==> src/rtl/silife_edge_link.sv <==
// -----------------------------------------------------------------------------
// silife_edge_link
//
// Serial edge transceiver for one side (N/E/S/W) of a cell-grid tile. It
// answers the grid controller's edge-sync protocol. During each sync window it:
//   - captures the local boundary cells plus one corner cell,
//   - shifts them out LSB-first, one bit per sync-clock rising edge,
//   - shifts the neighbour's bits in at the same time,
//   - publishes the received frame in parallel once all N = WIDTH+1 bits
//     have been exchanged.
//
// Protocol (all controller signals are asynchronous to clk):
//   - The controller raises i_sync_active_syn to open a window.
//   - This block answers by raising o_busy and driving bit 0 on
//     o_sync_out_syn.
//   - On every rising edge of i_sync_clk_syn the neighbour's bit on
//     i_sync_in_syn is taken, and the next local bit is driven one clk
//     after the edge is seen.
//   - o_busy drops when the N-th bit has been received. The controller
//     keeps the window open while o_busy is high.
//   - Dropping i_sync_active_syn before N edges aborts the frame: no
//     o_done pulse, and o_cells/o_corner keep their old value.
//   - A new frame needs active to go low and then high again.
//
// Ports:
//   clk                 system clock
//   reset_n             asynchronous active-low reset
//   i_sync_clk_syn      serial bit clock from the controller (async)
//   i_sync_active_syn   sync window from the controller (async)
//   i_sync_in_syn       serial data from the neighbour (async)
//   o_sync_out_syn      serial data to the neighbour (registered)
//   o_busy              high while an exchange is in progress
//   i_cells             local edge cells, sampled on the window-open cycle
//   i_corner            local corner cell, sent last
//   o_cells             neighbour edge cells, updated on frame completion
//   o_corner            neighbour corner cell, updated on frame completion
//   o_done              one-cycle pulse when o_cells/o_corner update
// -----------------------------------------------------------------------------
module silife_edge_link #(
  parameter int WIDTH = 8
) (
  input  logic             clk,
  input  logic             reset_n,
  input  logic             i_sync_clk_syn,
  input  logic             i_sync_active_syn,
  input  logic             i_sync_in_syn,
  output logic             o_sync_out_syn,
  output logic             o_busy,
  input  logic [WIDTH-1:0] i_cells,
  input  logic             i_corner,
  output logic [WIDTH-1:0] o_cells,
  output logic             o_corner,
  output logic             o_done
);

  localparam int N  = WIDTH + 1;
  localparam int CW = $clog2(N + 1);

  typedef enum logic [1:0] {
    ST_IDLE  = 2'd0,
    ST_SHIFT = 2'd1,
    ST_DONE  = 2'd2,
    ST_WAIT  = 2'd3
  } state_e;

  // ---------------------------------------------------------------------------
  // Synchronisers.
  // Clock, active and data all go through two flops, so the data seen with a
  // detected clock edge is the value that was present at that edge.
  // The third flop on clock and active keeps the previous synced level for
  // edge detection.
  // ---------------------------------------------------------------------------
  logic [2:0] sclk_sync_q, sclk_sync_d;
  logic [2:0] act_sync_q,  act_sync_d;
  logic [1:0] din_sync_q,  din_sync_d;

  always_comb begin
    sclk_sync_d = {sclk_sync_q[1:0], i_sync_clk_syn};
    act_sync_d  = {act_sync_q[1:0],  i_sync_active_syn};
    din_sync_d  = {din_sync_q[0],    i_sync_in_syn};
  end

  logic sclk_rise;
  logic act_rise;
  logic act_fall;
  logic act_level;
  logic in_synced;

  assign sclk_rise = sclk_sync_q[1] & ~sclk_sync_q[2];
  assign act_rise  = act_sync_q[1]  & ~act_sync_q[2];
  assign act_fall  = ~act_sync_q[1] &  act_sync_q[2];
  assign act_level = act_sync_q[1];
  assign in_synced = din_sync_q[1];

  // ---------------------------------------------------------------------------
  // Frame state.
  // o_sync_out_syn always holds the bit currently on the wire. tx_sr_q holds
  // only the bits still to be sent, so the register is N-1 bits wide.
  // state_q is kept as a named enum so the FSM can be probed directly.
  // ---------------------------------------------------------------------------
  state_e           state_q,    state_d;
  logic [CW-1:0]    cnt_q,      cnt_d;
  logic [N-2:0]     tx_sr_q,    tx_sr_d;
  logic [N-1:0]     rx_sr_q,    rx_sr_d;
  logic             sync_out_q, sync_out_d;
  logic             busy_q,     busy_d;
  logic [WIDTH-1:0] cells_q,    cells_d;
  logic             corner_q,   corner_d;
  logic             done_q,     done_d;

  logic [N-1:0]     load_frame;

  assign load_frame = {i_corner, i_cells};

  always_comb begin
    state_d    = state_q;
    cnt_d      = cnt_q;
    tx_sr_d    = tx_sr_q;
    rx_sr_d    = rx_sr_q;
    sync_out_d = sync_out_q;
    busy_d     = busy_q;
    cells_d    = cells_q;
    corner_d   = corner_q;
    done_d     = 1'b0;

    case (state_q)
      ST_IDLE: begin
        // Sync-clock edges are ignored until a window opens.
        if (act_rise) begin
          sync_out_d = load_frame[0];
          tx_sr_d    = load_frame[N-1:1];
          cnt_d      = '0;
          busy_d     = 1'b1;
          state_d    = ST_SHIFT;
        end
      end

      ST_SHIFT: begin
        // An abort takes priority over a sync-clock edge in the same cycle.
        if (act_fall) begin
          busy_d     = 1'b0;
          sync_out_d = 1'b0;
          state_d    = ST_IDLE;
        end else if (sclk_rise) begin
          rx_sr_d    = {in_synced, rx_sr_q[N-1:1]};
          sync_out_d = tx_sr_q[0];
          tx_sr_d    = tx_sr_q >> 1;
          cnt_d      = cnt_q + CW'(1);
          if (cnt_q == CW'(N - 1)) begin
            state_d = ST_DONE;
          end
        end
      end

      ST_DONE: begin
        cells_d    = rx_sr_q[WIDTH-1:0];
        corner_d   = rx_sr_q[WIDTH];
        done_d     = 1'b1;
        busy_d     = 1'b0;
        sync_out_d = 1'b0;
        state_d    = ST_WAIT;
      end

      ST_WAIT: begin
        // Further sync-clock edges in this window are ignored. Watching the
        // active level here (not its edge) lets a new act_rise be seen only
        // after active has really gone low.
        if (!act_level) begin
          state_d = ST_IDLE;
        end
      end

      default: begin
        busy_d     = 1'b0;
        sync_out_d = 1'b0;
        state_d    = ST_IDLE;
      end
    endcase
  end

  always_ff @(posedge clk or negedge reset_n) begin
    if (!reset_n) begin
      sclk_sync_q <= '0;
      act_sync_q  <= '0;
      din_sync_q  <= '0;
      state_q     <= ST_IDLE;
      cnt_q       <= '0;
      tx_sr_q     <= '0;
      rx_sr_q     <= '0;
      sync_out_q  <= 1'b0;
      busy_q      <= 1'b0;
      cells_q     <= '0;
      corner_q    <= 1'b0;
      done_q      <= 1'b0;
    end else begin
      sclk_sync_q <= sclk_sync_d;
      act_sync_q  <= act_sync_d;
      din_sync_q  <= din_sync_d;
      state_q     <= state_d;
      cnt_q       <= cnt_d;
      tx_sr_q     <= tx_sr_d;
      rx_sr_q     <= rx_sr_d;
      sync_out_q  <= sync_out_d;
      busy_q      <= busy_d;
      cells_q     <= cells_d;
      corner_q    <= corner_d;
      done_q      <= done_d;
    end
  end

  assign o_sync_out_syn = sync_out_q;
  assign o_busy         = busy_q;
  assign o_cells        = cells_q;
  assign o_corner       = corner_q;
  assign o_done         = done_q;

endmodule

==> config.mk <==
export PLATFORM = ihp-sg13g2
export DESIGN_NAME = silife_edge_link
export DESIGN_NICKNAME = d
export VERILOG_FILES = /design/src/rtl/silife_edge_link.sv
export SDC_FILE = /design/constraint.sdc
export NUM_CORES = 1
export LEC_CHECK = 0
export BUFFER_PORTS_ARGS = -buffer_cell sg13g2_buf_2
export CORE_MARGIN = 20
export CORE_UTILIZATION = 55
export CTS_CLUSTER_SIZE = 5
export DETAILED_ROUTE_END_ITERATION = 6
export PLACE_DENSITY = 0.89
export SETUP_SLACK_MARGIN = 0.1
export SKIP_LAST_GASP = 1
export SLEW_MARGIN = 10
export SYNTH_ARGS = -nofsm -noshare
export SYNTH_HDL_FRONTEND = slang
export SYNTH_SLANG_ARGS = --single-unit
==> constraint.sdc <==
create_clock -name clk -period 1.3 [get_ports clk]
set_clock_uncertainty 0.15 [all_clocks]
set_input_delay 0.26 -clock clk [delete_from_list [all_inputs] [get_ports clk]]
set_output_delay 0.26 -clock clk [all_outputs]
set_load 0.02 [all_outputs]
==> results_dict.tcl <==
set metrics [dict create \
    hp-class "reg2reg" \
    finalMaxSlewViolations 0 \
    dieArea_sq_mm 0.0138 \
    wire_per_inst_um 25.5 \
    crit_end "cnt_q[2]" \
    crit_type "reg2reg" \
    cell_internal_pwr_uw 2700 \
    swShare 0.175 \
    finalNonFillerCells 191 \
    max_slew_margin 0.904 \
    drt-total-wl_um 4870 \
    period_minus_slack_ns 1.18 \
    synth_top_area_cell "dfrbpq_1" \
    slowest_delay_ns 0.20 \
    io_pins 26 \
    port_buffers 25 \
    n_antenna_cell 0 \
    yosys.cell_types.count 24 \
    yosys.area.top_type_share 0.641 \
    r2r-start "act_sync_q[1]" \
    groute.usage.overall 0.0514 \
    initial_core_util 0.596 \
    rsz0062_at_grt "no" \
    h-tree-depth 3 \
    drt_iter0_markers 94 \
    end_kind "flop" \
    gp_congestion 0.519 \
    grt_pass1_vias 1231 \
    layout.nets 202 \
    status "finished clean" \
    gr-total-overflow 0 \
    grt_max_degree 9 \
    stdcell_area_sq_mm 0.00384 \
    finalHoldViolations 0 \
    place_area_sq_mm 0.00355 \
    grt_pass1_wl_um 7690 \
    drv_fanout 0 \
    fin_crit_sh 0.908 \
    avgViaCountPerCell 6.01 \
    p_leak_uw 0.131 \
    combinationalPowerShare 0.133 \
    clk_latency_ns 0.22 \
    reg2reg_depth 5 \
    core_sq_mm 0.00552 \
    synth.avg_cell_area_sq_um 24.9 \
    tns_ns 0 \
    num-fill-cells 243 \
    metal2_length_um 2550 \
    ir_worst_vdd_uv 7110 \
    dp.cells 168 \
    yosys_warnings 1 \
    grt_antenna_before_repair 0 \
    clk_pin_slew_ns 0.04 \
    power_frac_clock 0.168 \
    tritoncts "built" \
    num_vias 1148 \
    areaGrowthSynthToFinish_pct 17.0 \
    r2r_slack_ns 0.12 \
    drc 0 \
    syn_nets 146 \
    cts_buffer_depth 2 \
    crit_chain "nand2b_2 -> nand4_1 -> buf_2 -> nor3_2 -> mux2_1" \
    routed.top_layer "Metal4" \
    cts_root_buf "buf_4" \
    fp.dieH_um 117 \
    crit_arrival_ns 1.14 \
    cts-buffers-inserted 9 \
    first_pass_iters 4 \
    startpoint_type "flop" \
    crit_path_max_fanout 6 \
    slowest_stage "dfrbpq_2" \
    power.switching_uw 573 \
    rows 19 \
    yosysSeqAreaShare 0.641 \
    dr_wl_metal3_um 2230 \
    fmax_ghz 0.847 \
    hold_ws_ns 0.0437 \
    drive_above_1_share 0.267 \
    clkSinkCount 43 \
    wl_metal4_um 92 \
    dp_hpwl_um 3580 \
    utilization 0.697 \
    dieWidth_um 117 \
    rr_endpoint "cnt_q[2]" \
    synth_area_sq_mm 0.00329 \
    cp_data_required_time_ns 1.26 \
    syn-instance-count 132 \
    drv_cap 0 \
    power_per_cell_area_mw_per_mm2 850 \
    tapCellCount 0 \
    ant_nets 0 \
    ys_ff_latch 43 \
    crit_start "act_sync_q[1]" \
    worst_pin_slew_ns 0.241 \
    ys_top_cells_by_area "dfrbpq_1 64%, mux2_1 20%, a21oi_1 2.2%, buf_8 2.2%, inv_1 1.5%" \
    seq_power_share 0.699 \
    setup_viol 0 \
]
-- synthesized netlist by cell type, drive strengths merged --
library cell	number
or3	1
nand3b	1
nor4	1
dfrbpq	43
inv	9
buf	6
a21oi	8
o21ai	4
nor2	4
mux2	36
nand2b	5
a22oi	1
nand3	2
nor3	2
nor2b	1
nand4	1
a221oi	1
and2	4
nand2	2
-- worst min path at each step --
stage	cells past startpoint	slack, ns	endpoint	startpoint
3_3_place_gp	0	0.03	sclk_sync_q[1]	sclk_sync_q[0]
5_1_grt	0	0.05	act_sync_q[1]	act_sync_q[0]
3_5_place_dp	0	0.03	din_sync_q[1]	din_sync_q[0]
6_report	0	0.04	act_sync_q[1]	act_sync_q[0]
2_1_floorplan	0	0.03	act_sync_q[1]	act_sync_q[0]
4_1_cts	0	0.04	act_sync_q[1]	act_sync_q[0]
-- logic make-up after synthesis --
group           Yosys count  synth area share
buf+inv                  15            0.0464
compound gates           14            0.0409
mux                      36             0.199
simple gates             24            0.0729
flops                    43             0.641
-- power by group through the flow --
stage	registers (uW)	logic (uW)	clock network (uW)
2_1_floorplan	2280	297	0
3_3_place_gp	2290	389	0
3_5_place_dp	2310	405	0
4_1_cts	2290	417	565
5_1_grt	2310	473	609
6_report	2280	436	549
-- per-layer routing --
| metal | vias to the layer above | global-route usage |
|---|---|---|
| Metal1 | 606 | - |
| Metal2 | 529 | 0.127 |
| Metal3 | 13 | 0.0827 |
| Metal4 | 0 | 0.00103 |
| Metal5 | - | 0 |
-- flip-flops by register name (all words and copies together), names as in the netlist --
name / flops
act_sync_q: 3
cnt_q: 4
din_sync_q: 2
o_busy: 1
o_cells: 8
o_corner: 1
o_done: 1
o_sync_out_syn: 1
rx_sr_q: 9
sclk_sync_q: 3
state_q: 2
tx_sr_q: 8
-- what timing repair did --
action                                  in CTS  in global routing
hold endpoints to repair                     3                  0
setup buffers                                2                  4
hold buffers                                 3                  0
endpoints found under the setup margin      12                 28
pin swaps                                    1                  3
resized for setup                            2                  8
-- cells in the final DEF, fill, tap and decap left out --
cell type      Yosys  routed
nor2_1             4       4
buf_2              2      29
dfrbpq_1          43      40
mux2_1            36      36
inv_1              9      13
buf_8              3       2
or3_2              1       1
nand2b_1           4       4
buf_1              0      15
a21oi_1            8       8
a221oi_1           1       1
and2_1             4       4
dfrbpq_2           0       3
nor2b_2            1       1
nand2b_2           1       1
nand2_1            1       1
nor4_1             1       1
a22oi_1            1       1
inv_2              0       1
nor3_2             1       1
nand3_1            2       2
nand4_1            1       1
o21ai_1            4       4
nand2_2            1       1
dlygate4sd3_1      0       3
buf_4              1      11
nand3b_1           1       1
nor3_1             1       1
-- critical path, delay by kind of cell, from the launching register on --
| family | cells | cell delay, ns |
|---|---|---|
| AND/OR/NAND/NOR | 3 | 0.38 |
| buffers and inverters | 1 | 0.15 |
| multiplexers | 1 | 0.17 |
| flip-flops | 1 | 0.20 |
-- metrics by stage --
step | power, uW | setup slack, ns
global placement | 2680 | 0.118
CTS | 3270 | 0.102
finish | 3270 | 0.119
detailed placement | 2710 | 0.0514
floorplan | 2580 | 0.186
global route | 3390 | 0.0571
-- area by class of cell --
class | instances | area, sq um | share of cell area
Multi-Input combinational cell | 74 | 1030 | 0.267
Inverter | 9 | 50.8 | 0.0132
Sequential cell | 43 | 2110 | 0.549
Timing Repair Buffer | 51 | 497 | 0.129
Clock inverter | 5 | 27.2 | 0.00708
Clock buffer | 9 | 131 | 0.0340
Note: power is estimated with default switching activity, not from simulation.
